$ cat src/rtl/gbus_burst_writer_if.sv
// Burst-writer bus bundle: command, payload stream and gbus write port.
// master = controller/gbus side, slave = the writer itself.
interface gbus_burst_writer_if #(
  parameter int GBUS_DATA_WIDTH      = 32,
  parameter int BUS_CMEM_ADDR_WIDTH  = 13,
  parameter int BUS_CORE_ADDR_WIDTH  = 4,
  parameter int HEAD_SRAM_BIAS_WIDTH = 2,
  parameter int LEN_WIDTH            = 14
);
  localparam int GA_W = HEAD_SRAM_BIAS_WIDTH
                      + BUS_CORE_ADDR_WIDTH
                      + BUS_CMEM_ADDR_WIDTH;

  logic                            cmd_vld;
  logic                            cmd_rdy;
  logic [HEAD_SRAM_BIAS_WIDTH-1:0] cmd_head;
  logic [BUS_CORE_ADDR_WIDTH-1:0]  cmd_core;
  logic [BUS_CMEM_ADDR_WIDTH-1:0]  cmd_addr;
  logic [LEN_WIDTH-1:0]            cmd_len;
  logic [GBUS_DATA_WIDTH-1:0]      wr_data;
  logic                            wr_data_vld;
  logic                            wr_data_rdy;
  logic [GA_W-1:0]                 gbus_addr;
  logic                            gbus_wen;
  logic [GBUS_DATA_WIDTH-1:0]      gbus_wdata;

  modport master (
    output cmd_vld, cmd_head, cmd_core,
    output cmd_addr, cmd_len,
    output wr_data, wr_data_vld,
    input  cmd_rdy, wr_data_rdy,
    input  gbus_addr, gbus_wen, gbus_wdata
  );

  modport slave (
    input  cmd_vld, cmd_head, cmd_core,
    input  cmd_addr, cmd_len,
    input  wr_data, wr_data_vld,
    output cmd_rdy, wr_data_rdy,
    output gbus_addr, gbus_wen, gbus_wdata
  );
endinterface

$ cat src/rtl/gbus_burst_writer.sv
// Global-bus burst write initiator: turns one burst command plus a
// valid/ready word stream into consecutive-address gbus writes.
module gbus_burst_writer #(
  parameter int GBUS_DATA_WIDTH      = 32,
  parameter int BUS_CMEM_ADDR_WIDTH  = 13,
  parameter int BUS_CORE_ADDR_WIDTH  = 4,
  parameter int HEAD_SRAM_BIAS_WIDTH = 2,
  parameter int LEN_WIDTH            = 14
) (
  input  logic               clk,
  input  logic               rstn,
  gbus_burst_writer_if.slave bus,
  output logic               busy,
  output logic               done,
  output logic               wrap_err
);
  typedef enum logic [1:0] {
    IDLE,
    RUN,
    DONE
  } state_t;

  state_t state;

  logic [HEAD_SRAM_BIAS_WIDTH-1:0] head_q;
  logic [BUS_CORE_ADDR_WIDTH-1:0]  core_q;
  logic [BUS_CMEM_ADDR_WIDTH-1:0]  addr_q;
  logic [LEN_WIDTH-1:0]            rem_q;

  logic cmd_fire;
  logic wr_fire;
  logic last_word;

  assign cmd_fire  = bus.cmd_vld & bus.cmd_rdy;
  assign wr_fire   = bus.wr_data_vld & bus.wr_data_rdy;
  assign last_word = (rem_q == LEN_WIDTH'(1));

  always_ff @(posedge clk or negedge rstn) begin
    if (!rstn) begin
      state          <= IDLE;
      head_q         <= '0;
      core_q         <= '0;
      addr_q         <= '0;
      rem_q          <= '0;
      bus.cmd_rdy    <= 1'b1;
      bus.wr_data_rdy <= 1'b0;
      bus.gbus_addr  <= '0;
      bus.gbus_wen   <= 1'b0;
      bus.gbus_wdata <= '0;
      busy           <= 1'b0;
      done           <= 1'b0;
      wrap_err       <= 1'b0;
    end else begin
      bus.gbus_wen <= 1'b0;
      unique case (state)
        IDLE: begin
          if (cmd_fire) begin
            head_q      <= bus.cmd_head;
            core_q      <= bus.cmd_core;
            addr_q      <= bus.cmd_addr;
            rem_q       <= bus.cmd_len;
            wrap_err    <= 1'b0;
            busy        <= 1'b1;
            bus.cmd_rdy <= 1'b0;
            if (bus.cmd_len == '0) begin
              state <= DONE;
              done  <= 1'b1;
            end else begin
              state           <= RUN;
              bus.wr_data_rdy <= 1'b1;
            end
          end
        end
        RUN: begin
          if (wr_fire) begin
            bus.gbus_wen   <= 1'b1;
            bus.gbus_addr  <= {head_q, core_q, addr_q};
            bus.gbus_wdata <= bus.wr_data;
            addr_q <= addr_q + BUS_CMEM_ADDR_WIDTH'(1);
            rem_q  <= rem_q - LEN_WIDTH'(1);
            // counter rolls past the top of CMEM with words still to go
            if ((&addr_q) && !last_word)
              wrap_err <= 1'b1;
            if (last_word) begin
              state           <= DONE;
              bus.wr_data_rdy <= 1'b0;
              done            <= 1'b1;
            end
          end
        end
        DONE: begin
          state       <= IDLE;
          done        <= 1'b0;
          busy        <= 1'b0;
          bus.cmd_rdy <= 1'b1;
        end
        default: state <= IDLE;
      endcase
    end
  end
endmodule
$ cat src/flat_wrapper.sv
// flat-port wrapper written by rule: the top's interface ports become plain ports
module gbus_burst_writer_flat 
#(
  parameter int GBUS_DATA_WIDTH      = 32,
  parameter int BUS_CMEM_ADDR_WIDTH  = 13,
  parameter int BUS_CORE_ADDR_WIDTH  = 4,
  parameter int HEAD_SRAM_BIAS_WIDTH = 2,
  parameter int LEN_WIDTH            = 14
)
  (clk, rstn, busy, done, wrap_err, bus_cmd_vld, bus_cmd_head, bus_cmd_core, bus_cmd_addr, bus_cmd_len, bus_wr_data, bus_wr_data_vld, bus_cmd_rdy, bus_wr_data_rdy, bus_gbus_addr, bus_gbus_wen, bus_gbus_wdata);
  gbus_burst_writer_if #(.GBUS_DATA_WIDTH(GBUS_DATA_WIDTH), .BUS_CMEM_ADDR_WIDTH(BUS_CMEM_ADDR_WIDTH), .BUS_CORE_ADDR_WIDTH(BUS_CORE_ADDR_WIDTH), .HEAD_SRAM_BIAS_WIDTH(HEAD_SRAM_BIAS_WIDTH), .LEN_WIDTH(LEN_WIDTH)) bus_i ();
  input  logic clk;
  input  logic rstn;
  output logic busy;
  output logic done;
  output logic wrap_err;
  input wire logic [$bits(bus_i.cmd_vld)-1:0] bus_cmd_vld;
  input wire logic [$bits(bus_i.cmd_head)-1:0] bus_cmd_head;
  input wire logic [$bits(bus_i.cmd_core)-1:0] bus_cmd_core;
  input wire logic [$bits(bus_i.cmd_addr)-1:0] bus_cmd_addr;
  input wire logic [$bits(bus_i.cmd_len)-1:0] bus_cmd_len;
  input wire logic [$bits(bus_i.wr_data)-1:0] bus_wr_data;
  input wire logic [$bits(bus_i.wr_data_vld)-1:0] bus_wr_data_vld;
  output wire logic [$bits(bus_i.cmd_rdy)-1:0] bus_cmd_rdy;
  output wire logic [$bits(bus_i.wr_data_rdy)-1:0] bus_wr_data_rdy;
  output wire logic [$bits(bus_i.gbus_addr)-1:0] bus_gbus_addr;
  output wire logic [$bits(bus_i.gbus_wen)-1:0] bus_gbus_wen;
  output wire logic [$bits(bus_i.gbus_wdata)-1:0] bus_gbus_wdata;
  assign bus_i.cmd_vld = bus_cmd_vld;
  assign bus_i.cmd_head = bus_cmd_head;
  assign bus_i.cmd_core = bus_cmd_core;
  assign bus_i.cmd_addr = bus_cmd_addr;
  assign bus_i.cmd_len = bus_cmd_len;
  assign bus_i.wr_data = bus_wr_data;
  assign bus_i.wr_data_vld = bus_wr_data_vld;
  assign bus_cmd_rdy = bus_i.cmd_rdy;
  assign bus_wr_data_rdy = bus_i.wr_data_rdy;
  assign bus_gbus_addr = bus_i.gbus_addr;
  assign bus_gbus_wen = bus_i.gbus_wen;
  assign bus_gbus_wdata = bus_i.gbus_wdata;
  gbus_burst_writer #(.GBUS_DATA_WIDTH(GBUS_DATA_WIDTH), .BUS_CMEM_ADDR_WIDTH(BUS_CMEM_ADDR_WIDTH), .BUS_CORE_ADDR_WIDTH(BUS_CORE_ADDR_WIDTH), .HEAD_SRAM_BIAS_WIDTH(HEAD_SRAM_BIAS_WIDTH), .LEN_WIDTH(LEN_WIDTH)) u_core (.clk(clk), .rstn(rstn), .bus(bus_i), .busy(busy), .done(done), .wrap_err(wrap_err));
endmodule
$ cat config.mk
export PLATFORM = asap7
export DESIGN_NAME = gbus_burst_writer_flat
export DESIGN_NICKNAME = d
export VERILOG_FILES = /design/src/rtl/gbus_burst_writer_if.sv /design/src/rtl/gbus_burst_writer.sv /design/src/flat_wrapper.sv
export SDC_FILE = /design/constraint.sdc
export NUM_CORES = 1
export LEC_CHECK = 0
export BUFFER_PORTS_ARGS = -buffer_cell BUFx2_ASAP7_75t_R
export CAP_MARGIN = 5
export CORE_UTILIZATION = 49
export CORNER = TC
export CTS_BUF_LIST = BUFx16f_ASAP7_75t_R
export DETAILED_ROUTE_END_ITERATION = 7
export PLACE_DENSITY = 0.78
export SLEW_MARGIN = 40
export SYNTH_ARGS = -nofsm -noshare
export SYNTH_HDL_FRONTEND = slang
export SYNTH_SLANG_ARGS = --single-unit
$ cat constraint.sdc
# times in ps, capacitances in fF
create_clock -name clk -period 310 [get_ports clk]
set_input_delay 0 -clock clk [delete_from_list [all_inputs] [get_ports clk]]
set_output_delay 0 -clock clk [all_outputs]
set_load 5 [all_outputs]
# Yosys cells after proc, flatten, opt, wreduce, memory -nomap -nowiden
# Cells that the tools add are included.
[word_totals]
in_bits = 69
regBits = 92
output_inout_bits = 57
[classes]
reduce_logical = 16
n_eq_ne = 9
bitwise = 2
add_sub_neg = 2
n_mux = 30
[op_table]
columns = ["cell", "count"]
rows = [
  ["14-bit two-way mux", 2],
  ["14-bit one-hot mux with 2 select lines", 1],
  ["13-bit two-way mux", 2],
  ["13-bit one-hot mux with 2 select lines", 1],
  ["14-bit by 1-bit equality test with 1-bit output (second input constant)", 1],
  ["14-bit zero test", 1],
  ["1-bit two-way mux", 14],
  ["14-bit by 1-bit subtractor with 14-bit output (second input constant)", 1],
  ["13-bit by 1-bit adder with 13-bit output (second input constant)", 1],
  ["13-bit AND reduction", 1],
  ["2-bit by 1-bit != test with 1-bit output (second input constant)", 5],
  ["5-bit AND reduction", 2],
  ["2-bit two-way mux", 4],
  ["1-bit one-hot mux with 2 select lines", 4],
  ["2-bit AND reduction", 3],
  ["3-bit AND reduction", 2],
  ["2-bit one-hot mux with 2 select lines", 1],
  ["4-bit AND reduction", 1],
  ["2-bit nonzero test", 2],
  ["1-bit one-hot mux with 3 select lines", 1],
  ["3-bit nonzero test", 1],
  ["1-bit AND", 2],
  ["2-bit by 1-bit equality test with 1-bit output (second input constant)", 1],
  ["2-bit equality test (second input constant)", 1],
  ["other kinds (4)", 4],
]

# Logic depth before layout (Yosys ltp)
# Gate-level depths: netlist of run 1.
[depth]
depth_word = 6
mapped_depth = 9

# Worst setup path after synthesis of run 1
# Ideal clock, no wire load.
[synth_path]
path_type = "register -> register"
from = "reg u_core.addr_q[1]"
to = "reg u_core.wrap_err"
period_less_slack_ps = 305.7
stages_incl_launch_ff = 6
setup_ps = 25.7
setup_slack_ps = 4.3
arrival_time_ps = 280.0
path_cell_list = "DFFASRHQNx1 > OR5x1 > OR4x1 > OR3x1 > OR4x1 > AOI21x1"
[synth_via]
elab_chain_len = 4
[synth_rtl]
columns = ["element", "line", "source"]
rows = [
  ["from (decl)", "gbus_burst_writer.sv:27", "logic [BUS_CMEM_ADDR_WIDTH-1:0] addr_q;"],
  ["from (signal assigned)", "gbus_burst_writer.sv:60", "addr_q <= bus.cmd_addr;"],
  ["from (signal assigned)", "gbus_burst_writer.sv:79", "addr_q <= addr_q + BUS_CMEM_ADDR_WIDTH'(1);"],
  ["13-bit AND reduction", "gbus_burst_writer.sv:82", "if ((&addr_q) && !last_word)"],
  ["1-bit logical AND", "gbus_burst_writer.sv:82", ""],
  ["2-bit by 1-bit != test with 1-bit output (no line)", "--", ""],
  ["4-bit AND reduction (no line)", "--", ""],
  ["to (signal assigned)", "gbus_burst_writer.sv:52", "wrap_err <= 1'b0;"],
  ["to (signal assigned)", "gbus_burst_writer.sv:62", "wrap_err <= 1'b0;"],
  ["to (signal assigned)", "gbus_burst_writer.sv:83", "wrap_err <= 1'b1;"],
  ["to (decl)", "gbus_burst_writer.sv:15", "output logic wrap_err"],
]
# No other way between the ends.
# A chain may end at the register's enable or synchronous reset.

# Worst setup path in the final report of run 1
[layout_path]
from = "reg u_core.state[0]"
to = "reg u_core.rem_q[6]"
[layout_via]
elab_chain_len = 3
elab_cells_between_ends = 7
[layout_rtl]
columns = ["element", "line", "source"]
rows = [
  ["from (decl)", "gbus_burst_writer.sv:23", "state_t state;"],
  ["from (signal assigned)", "gbus_burst_writer.sv:40", "state <= IDLE;"],
  ["from (signal assigned)", "gbus_burst_writer.sv:66", "state <= DONE;"],
  ["from (signal assigned)", "gbus_burst_writer.sv:69", "state <= RUN;"],
  ["2-bit by 1-bit equality test with 1-bit output / 2-bit zero test (equally long branches)", "gbus_burst_writer.sv:55", "unique case (state)"],
  ["2-bit by 1-bit != test with 1-bit output (no line) / 2-bit nonzero test (equally long branches)", "--", ""],
  ["3-bit AND reduction (no line)", "--", ""],
  ["to (signal assigned)", "gbus_burst_writer.sv:61", "rem_q <= bus.cmd_len;"],
  ["to (signal assigned)", "gbus_burst_writer.sv:80", "rem_q <= rem_q - LEN_WIDTH'(1);"],
  ["to (decl)", "gbus_burst_writer.sv:28", "logic [LEN_WIDTH-1:0] rem_q;"],
]
# Several ways; a longest one is shown, not always the timed one.

==> out/results.tsv, run 1 <==
stage	metric	value	unit
floorplan	initial_utilization	49.5	%
run_status	status	complete, no violations	
sta	relSlewSlack	53.5	%
clocking	path_clk_slew	12	ps
finish	area_growth_syn_to_layout	38.2	%
global_routing	grt_pass1_vias	5248	
worst_setup_path	rrSetupSlack	22	ps
yosys	synth_area_leaders	DFFASRHQNx1, AO21x1, AND2x2	
power	p_seq_share	36.4	%
route	dr_wl_m3	766	um
sta	fmaxAchievable	3.47	GHz
yosys	ys_ff_latch	92	
finish	drive_above_1_share	42.6	%
power	switching_share	33.0	%
power	power_density	11300	nW/um2
route	drtIter0Drc	112	
finish	nFillCells	664	
sta	worst_clock_skew	5.09	ps
clocking	cts-resized-gates	0	
route	finalWirelength	1.53	mm
yosys	syn-cell-area	67.1	um2
min_path	hold_class	in2reg	
global_routing	grt_use_total	9.98	%
yosys	syn_area_per_cell	0.143	um2
yosys	synth-simple-area-share	16.3	%
finish	final_cell_mix	BUFx2, DFFASRHQNx1, TIEHIx1	
run	maxCapViolations	0	
global_routing	use_m3	20.4	%
power	power.switching	0.345	mW
placement	dp.final_hpwl	1.08	mm
power	clockPowerShare	34.7	%
worst_setup_path	start_kind	flip-flop	
floorplan	rows	43	
clocking	clock-root-buffer	BUFx16f	
power	vdd_drop_max	6.27	mV
route	wl_m2	542	um
sta	slew_viol_final	0	
clocking	clock_latency	50	ps
floorplan	die_w	13.7	um
yosys	synth_top_cell_by_area	DFFASRHQNx1	
power	p_leak	70.7	nW
worst_setup_path	cp-endpoint	u_core.rem_q[6]$_DFFE_PN0P_	
route	drc_errors	0	
yosys	ys_seq_area_share	52.0	%
worst_setup_path	arrival	318	ps
global_routing	grt_pass1_wl	2.47	mm
floorplan	pin_count	126	
yosys	synth_comb_area_leader	compound AO/OA/AOI/OAI gates	
placement	gp_congestion	0.571	
worst_setup_path	worst_r2r_endpoint	u_core.rem_q[6]$_DFFE_PN0P_	
worst_setup_path	cp_max_fo	24	
clocking	clock_path_buffers	2	
route	vias	5623	
yosys	synth-xor-area-share	0	%
route	wl_m4	156	um
global_routing	m2_usage	22.5	%
finish	final_area	92.7	um2
clocking	cts.sinks	92	
route	dr.pass1.iters	5	
finish	insertedDiodeCount	0	
worst_setup_path	reg2reg_from	u_core.state[0]$_DFFE_PN0P_	
route	wl_per_cell	1.77	um
finish	fin_util	68.5	%
sta	setup_viol_count_final	0	
sta	hold_viol	0	
power	internal-power	0.702	mW
clocking	cts_buffers	9	
sta	setup_tns	0	ps
sta	worst_slew_pin_slew	149	ps
sta	period_needed	288	ps
global_routing	grt_busiest_layer	M2	
finish	final_common_cell	BUFx2	
yosys	synth_fa_ha_area_share	0	%
yosys	post_synth_num_cell_types	27	
finish	fin_nets	846	
sta	grt_setup_unrepaired	false	
clocking	htree_levels	3	
floorplan	core_area	135	um2
global_routing	grtUsagem4	2.08	%
worst_setup_path	cp-end-kind	flip-flop	
yosys	syn-instance-count	470	
sta	period_share	93.0	%
power	pwr-share-comb	28.9	%
yosys	synth-compound-area-share	23.3	%
placement	place_area	82.9	um2
clocking	cts_tree	done	
yosys	yosysWarnings	1	
worst_setup_path	r2r_cells	6	
worst_setup_path	crit_type	reg2reg	
global_routing	grt_max_degree	47	
route	viasPerCell	6.48	
route	drt.antenna.violating_nets	0	
clocking	postCtsHoldBufs	83	
worst_setup_path	crit_path_start	u_core.state[0]$_DFFE_PN0P_	
global_routing	grt-ovfl-total	0	
worst_setup_path	crit_required	339	ps
placement	io_buffers	125	
clocking	cts_setup_buffers	0	
floorplan	die_h	13.7	um
floorplan	dieArea	188	um2
yosys	synth_top_area_share	52.0	%
cell usage after synthesis:
master,instances
DFFASRHQNx1,92
INVx1,77
AO21x1,62
AND2x2,40
OA21x2,31
BUFx2,24
NAND2x1,24
AND3x1,16
AOI21x1,14
NOR2x1,13
AO22x1,9
AO32x1,9
OAI22x1,9
OR3x1,9
OR4x1,7
AND4x1,5
OA211x2,5
OR2x2,5
BUFx3,4
OAI21x1,4
AOI22x1,3
AND5x1,2
INVx3,2
AO221x1,1
AO31x2,1
OR5x1,1
TIEHIx1,1
power by group through the flow:
stage / combinational, mW / sequential, mW / clock, mW
6_report: 0.303 / 0.381 / 0.364
4_1_cts: 0.302 / 0.382 / 0.367
3_3_place_gp: 0.279 / 0.385 / 0
3_5_place_dp: 0.283 / 0.387 / 0
2_1_floorplan: 0.186 / 0.393 / 0
5_1_grt: 0.316 / 0.384 / 0.379
area by class of cell:
type,count,area (um2),area share [%]
tie,92,4.02,4.34
clock buffer,9,2.89,3.11
inverter,79,3.51,3.79
clock inverter,7,0.860,0.928
tap,86,2.51,2.70
timing repair buffer,233,17.5,18.9
multi-input combinational,270,26.6,28.6
sequential,92,34.9,37.6
sequential cells by signal, summed over array words and instances, names as in the netlist:
name	flops
u_core.addr_q	13
u_core.bus.cmd_rdy	1
u_core.bus.gbus_addr	19
u_core.bus.gbus_wdata	32
u_core.bus.gbus_wen	1
u_core.bus.wr_data_rdy	1
u_core.busy	1
u_core.core_q	4
u_core.done	1
u_core.head_q	2
u_core.rem_q	14
u_core.state	2
u_core.wrap_err	1
layer usage:
metal,vias to the layer above,share of wire [%]
M7,-,0
M4,81,10
M2,3038,35
M5,0,4.4
M3,424,50
M6,0,0
M1,2080,-
kinds of logic after synthesis:
family / count (synthesis)
AO/OA/AOI/OAI: 148
AND/OR/NAND/NOR: 122
buffers and inverters: 107
flip-flops: 92
other: 1
critical path, stage by stage (launching register included):
cell	delay (ps)
DFFASRHQNx1	67
BUFx3	33
AND3x1	25
OA21x2	57
BUFx3	44
NAND2x1	16
OA21x2	22
through the flow:
stage	total power [mW]	worst slack [ps]	cells	hold WS [ps]
after floorplan	0.579	4.30	561	-26.7
after global placement	0.664	24.5	769	25.0
after detailed placement	0.669	21.3	769	24.7
after CTS	1.05	22.5	868	2.36
after global routing	1.08	13.2	868	2.60
final	1.05	21.8	868	3.09
how the worst min path moves through the flow:
stage / from / end / slack, ps / cells after the start
6_report: bus_cmd_addr[9] / u_core.addr_q[9]$_DFFE_PN0P_ / 3 / 4
5_1_grt: bus_cmd_addr[9] / u_core.addr_q[9]$_DFFE_PN0P_ / 3 / 4
4_1_cts: bus_cmd_addr[9] / u_core.addr_q[9]$_DFFE_PN0P_ / 2 / 4
3_5_place_dp: bus_cmd_core[1] / u_core.core_q[1]$_DFFE_PN0P_ / 25 / 2
3_3_place_gp: bus_cmd_core[1] / u_core.core_q[1]$_DFFE_PN0P_ / 25 / 2
2_1_floorplan: rstn / u_core.bus.cmd_rdy$_DFFE_PN1P_ / -27 / 0
Note: power is estimated with default switching activity, not from simulation.
==> inputs of run 2 (changes only) <==
CTS_BUF_LIST = default   (was BUFx16f_ASAP7_75t_R)
==> run 2 against run 1 <==
Critical path depth increased by 1; total power down 12%; hold slack worse by 1.8 ps; critical path type unchanged; largest cell class unchanged; largest power group unchanged.
==> out/results.tsv, run 2 (synthesis gave the netlist of run 1 again) <==
stage	metric	value	unit
clocking	htree_levels	3	
placement	placed_cells	769	
sta	setup_viol_count_final	0	
global_routing	grtUsagem4	1.73	%
sta	grt_setup_unrepaired	false	
worst_setup_path	cp-end-kind	flip-flop	
power	vdd_drop_max	4.82	mV
finish	largestRegisters	u_core.bus.gbus_wdata: 32 flops, u_core.bus.gbus_addr: 19 flops, u_core.rem_q: 14 flops	
route	dr.pass1.iters	4	
clocking	cts_tree	done	
worst_setup_path	crit_required	360	ps
clocking	path_clk_slew	31	ps
power	p_leak	74.7	nW
run_status	status	complete, no violations	
clocking	cts.sinks	92	
finish	seq_area	34.9	um2
route	vias	6060	
floorplan	core_area	135	um2
sta	worst_slew_pin_slew	161	ps
finish	insertedDiodeCount	0	
sta	period_needed	296	ps
global_routing	grt_max_degree	47	
finish	area_growth_syn_to_layout	45.1	%
finish	final_cell_mix	BUFx2, DFFASRHQNx1, TIEHIx1	
global_routing	grt_busiest_layer	M2	
route	drtIter0Drc	140	
sta	setup_tns	0	ps
clocking	cts_setup_buffers	0	
sta	relSlewSlack	49.8	%
power	power_density	9430	nW/um2
placement	io_buffers	125	
sta	period_share	95.5	%
route	drt.antenna.violating_nets	0	
route	wl_per_cell	1.75	um
route	finalWirelength	1.67	mm
finish	drive_above_1_share	48.3	%
global_routing	grt-ovfl-total	0	
finish	largest_register_ffs	32	
route	drc_errors	0	
floorplan	rows	43	
sta	slew_viol_final	0	
finish	regMostFlops	u_core.bus.gbus_wdata	
floorplan	die_w	13.7	um
global_routing	grt_pass1_vias	5656	
clocking	clock_path_buffers	2	
placement	gp_congestion	0.571	
finish	nFillCells	650	
sta	fmaxAchievable	3.38	GHz
power	power	0.918	mW
finish	multiInputGateArea	26.7	um2
global_routing	use_m3	22.6	%
floorplan	initial_utilization	49.5	%
worst_setup_path	cp_max_fo	12	
worst_setup_path	crit_type	reg2reg	
worst_setup_path	arrival	346	ps
clocking	clock-root-buffer	BUFx4	
floorplan	dieArea	188	um2
route	viasPerCell	6.35	
min_path	hold_class	in2reg	
finish	fin_nets	933	
global_routing	grt_use_total	10.7	%
floorplan	pin_count	126	
placement	dp.final_hpwl	1.08	mm
clocking	cts_buffers	9	
floorplan	die_h	13.7	um
sta	worst_clock_skew	5.25	ps
worst_setup_path	start_kind	flip-flop	
finish	final_common_cell	BUFx2	
global_routing	m2_usage	24.1	%
run	maxCapViolations	0	
global_routing	grt_pass1_wl	2.67	mm
sta	hold_viol	0	
finish	stdcell_count	955	
clocking	clock_latency	65	ps
-- run 2: cell type report --
| class | instances | area share, % |
|---|---|---|
| flip-flops and latches | 92 | 35.8 |
| clock buffers | 11 | 1.30 |
| well taps | 86 | 2.58 |
| clock inverters | 5 | 0.764 |
| inverters | 79 | 3.62 |
| tie cells | 92 | 4.13 |
| multi-input cells | 271 | 27.4 |
| repair buffers | 319 | 24.4 |
-- run 2: through the flow --
step | utilization [%] | worst slack [ps] | hold WS (ps) | instance area [um2]
after CTS | 71.2 | 5.61 | -25.0 | 96.4
final | 71.9 | 14.0 | 1.25 | 97.4
after floorplan | - | 4.30 | -26.7 | 71.1
after global routing | 71.9 | 4.59 | 0.0386 | 97.4
after global placement | 61.2 | 24.5 | 25.0 | 82.9
after detailed placement | 61.2 | 21.3 | 24.7 | 82.9
-- run 2: what timing repair did --
action / 4_1_cts / 5_1_grt
hold buffers: 158 / 11
resized for setup: 0 / 1
endpoints found under the setup margin: 0 / 3
endpoints found under the hold margin: 117 / 13
-- run 2: worst paths after layout --
check | startpoint | to | slack [ps] | cells after the start
max | u_core.state[0]$_DFFE_PN0P_ | u_core.rem_q[1]$_DFFE_PN0P_ | 14 | 7
min | bus_wr_data[0] | u_core.bus.gbus_wdata[0]$_DFFE_PN0P_ | 1 | 5
max reg2reg | u_core.state[0]$_DFFE_PN0P_ | u_core.rem_q[1]$_DFFE_PN0P_ | 14 | 7
min reg2reg | u_core.rem_q[7]$_DFFE_PN0P_ | u_core.rem_q[7]$_DFFE_PN0P_ | 57 | 1
max in group asynchronous | rstn | u_core.bus.cmd_rdy$_DFFE_PN1P_ | 188 | 6
min in group asynchronous | rstn | u_core.rem_q[13]$_DFFE_PN0P_ | 12 | 6
-- run 2: where the power goes --
| part | leakage [nW] | internal (mW) | switching [mW] |
|---|---|---|---|
| Sequential | 16.3 | 0.349 | 0.0286 |
| Combinational | 56.2 | 0.156 | 0.172 |
| Clock | 2.21 | 0.0849 | 0.128 |
-- run 2: metal layers --
metal  wire length [um]  vias to the layer above
M2                  583                     3293
M4                  155                       72
M6                    0                        0
M7                    0                        -
M1                    -                     2256
M3                  860                      439
M5                   69                        0
-- run 2: worst max-delay path, stage by stage, from the launching register on --
cell         delay [ps]
DFFASRHQNx1          72
BUFx3                33
AND3x1               29
OA21x2               50
BUFx3                38
OA21x2               22
OAI22x1              14
BUFx2                20
==> inputs of run 3 (changes only) <==
REMOVE_ABC_BUFFERS = 1   (was default)
==> run 3 against run 2 <==
Critical path depth did not move; global-route usage fell by 0.19 points; wire length fell by 0.18%; sequential share of layout area fell by 0.46 points; final area rose by 1.3%; register-to-register slack got worse by 6 ps; non-clock buffer count rose by 18; clock skew fell by 0.64 ps; largest power group unchanged; highest routed layer is now M7.
==> out/results.tsv, run 3 (synthesis gave the netlist of run 1 again) <==
stage	metric	value	unit
run_status	status	complete, no violations	
worst_setup_path	cp_max_fo	21	
worst_setup_path	crit_path_start	u_core.state[0]$_DFFE_PN0P_	
finish	area_growth_syn_to_layout	47.0	%
power	power	0.908	mW
sta	fmaxAchievable	3.31	GHz
placement	dp.final_hpwl	1.03	mm
floorplan	core_area	135	um2
min_path	hold_class	in2reg	
floorplan	rows	43	
run	maxCapViolations	0	
power	clockPowerShare	21.7	%
sta	whs	3.46	ps
worst_setup_path	critPathSlowestCell	DFFASRHQNx1	
power	p_seq_share	41.5	%
clocking	cts_buffers	9	
floorplan	initial_utilization	49.5	%
clocking	clock-root-buffer	BUFx4	
power	pwr-share-comb	36.8	%
clocking	cts.sinks	92	
floorplan	die_w	13.7	um
worst_setup_path	rrSetupSlack	8	ps
route	viasPerCell	6.28	
global_routing	grt_use_total	10.5	%
worst_setup_path	cp-end-kind	flip-flop	
global_routing	grt_pass1_vias	5596	
placement	gp_congestion	0.582	
sta	setup_viol_count_final	0	
sta	grt_setup_unrepaired	false	
floorplan	die_h	13.7	um
sta	setup_tns	0	ps
placement	io_buffers	125	
worst_setup_path	reg2reg_from	u_core.state[0]$_DFFE_PN0P_	
clocking	htree_levels	3	
finish	fin_util	72.8	%
worst_setup_path	crit_required	363	ps
sta	hold_viol	0	
sta	worst_slew_pin_slew	112	ps
sta	slew_viol_final	0	
placement	place_area	83.1	um2
worst_setup_path	r2r_cells	7	
route	drtIter0Drc	141	
power	power.switching	0.324	mW
placement	placed_cells	771	
worst_setup_path	cp-endpoint	u_core.rem_q[4]$_DFFE_PN0P_	
global_routing	grt_pass1_wl	2.62	mm
clocking	cts_setup_buffers	0	
floorplan	pin_count	126	
worst_setup_path	cp_top_family	buffers and inverters	
power	internal-power	0.584	mW
finish	regMostFlops	u_core.bus.gbus_wdata	
sta	period_share	97.5	%
worst_setup_path	path_buf_inv	3	
route	drc_errors	0	
clocking	cts_tree	done	
sta	period_needed	302	ps
route	drt.antenna.violating_nets	0	
finish	final_cell_mix	BUFx2, DFFASRHQNx1, TIEHIx1	
finish	nFillCells	618	
floorplan	dieArea	188	um2
route	dr.pass1.iters	4	
placement	dp_slack	24.4	ps
power	power_density	9210	nW/um2
power	switching_share	35.7	%
finish	final_common_cell	BUFx2	
power	vdd_drop_max	4.84	mV
global_routing	grt-ovfl-total	0	
sta	worst_clock_skew	4.61	ps
finish	fin_nets	950	
worst_setup_path	start_kind	flip-flop	
global_routing	grt_max_degree	56	
sta	setup_ws	7.86	ps
worst_setup_path	critPathMaxStageDelay	73	ps
finish	stdcell_count	972	
min_path	holdPathStages	6	
power	p_leak	76.5	nW
finish	final_area	98.6	um2
worst_setup_path	critical_path.cell_chain	BUFx3 -> AND3x1 -> OA21x2 -> BUFx3 -> OA21x2 -> OAI22x1 -> BUFx2	
clocking	clock_path_buffers	2	
route	wl_per_cell	1.71	um
clocking	path_clk_slew	28	ps
finish	largestRegisters	u_core.bus.gbus_wdata: 32 flops, u_core.bus.gbus_addr: 19 flops, u_core.rem_q: 14 flops	
worst_setup_path	worst_r2r_endpoint	u_core.rem_q[4]$_DFFE_PN0P_	
worst_setup_path	crit_type	reg2reg	
route	vias	6102	
clocking	clock_latency	66	ps
finish	insertedDiodeCount	0	
sta	relSlewSlack	65.1	%
worst_setup_path	worstSetupPathDepth	7	
finish	drive_above_1_share	49.3	%
route	finalWirelength	1.66	mm
worst_setup_path	arrival	355	ps
finish	largest_register_ffs	32	
[run 3: tightest hold or removal path: cells and delay by family]
family | cells | cell delay, ps
buffers and inverters | 4 | 69
AO/OA/AOI/OAI | 2 | 18
[run 3: metal layers]
| layer | track usage [%] | routed length [um] | share of wire, % |
|---|---|---|---|
| M7 | 0 | 6 | 0.36 |
| M6 | 0 | 2 | 0.12 |
| M3 | 21.0 | 821 | 49 |
| M5 | 4.26 | 70 | 4.2 |
| M2 | 23.9 | 586 | 35 |
| M4 | 2.54 | 178 | 11 |
[run 3: area by class of cell]
type | instances | area, um2 | share of cell area (%)
Sequential cell | 92 | 34.9 | 35.4
Multi-Input combinational cell | 270 | 26.6 | 26.9
Timing Repair Buffer | 337 | 25.5 | 25.9
Tie cell | 92 | 4.02 | 4.08
Inverter | 79 | 3.51 | 3.56
Tap cell | 86 | 2.51 | 2.54
Clock buffer | 11 | 1.17 | 1.18
Clock inverter | 5 | 0.437 | 0.443
[run 3: power groups by stage]
stage / Clock (mW) / Combinational (mW) / Sequential, mW
2_1_floorplan: 0 / 0.171 / 0.401
5_1_grt: 0.209 / 0.349 / 0.380
3_3_place_gp: 0 / 0.280 / 0.385
6_report: 0.197 / 0.334 / 0.377
3_5_place_dp: 0 / 0.282 / 0.386
4_1_cts: 0.198 / 0.323 / 0.377
[run 3: what timing repair did]
action / in CTS / in global routing
hold buffers: 159 / 24
gates resized for setup: 0 / 0
endpoints found under the hold margin: 128 / 21
endpoints found under the setup margin: 0 / 0
[run 3: worst min-delay path by stage]
stage / start / end
floorplan: rstn / u_core.bus.cmd_rdy$_DFFE_PN1P_
global placement: bus_cmd_core[1] / u_core.core_q[1]$_DFFE_PN0P_
detailed placement: bus_cmd_core[1] / u_core.core_q[1]$_DFFE_PN0P_
CTS: bus_cmd_addr[4] / u_core.addr_q[4]$_DFFE_PN0P_
global route: bus_cmd_len[11] / u_core.rem_q[11]$_DFFE_PN0P_
finish: bus_cmd_len[3] / u_core.rem_q[3]$_DFFE_PN0P_
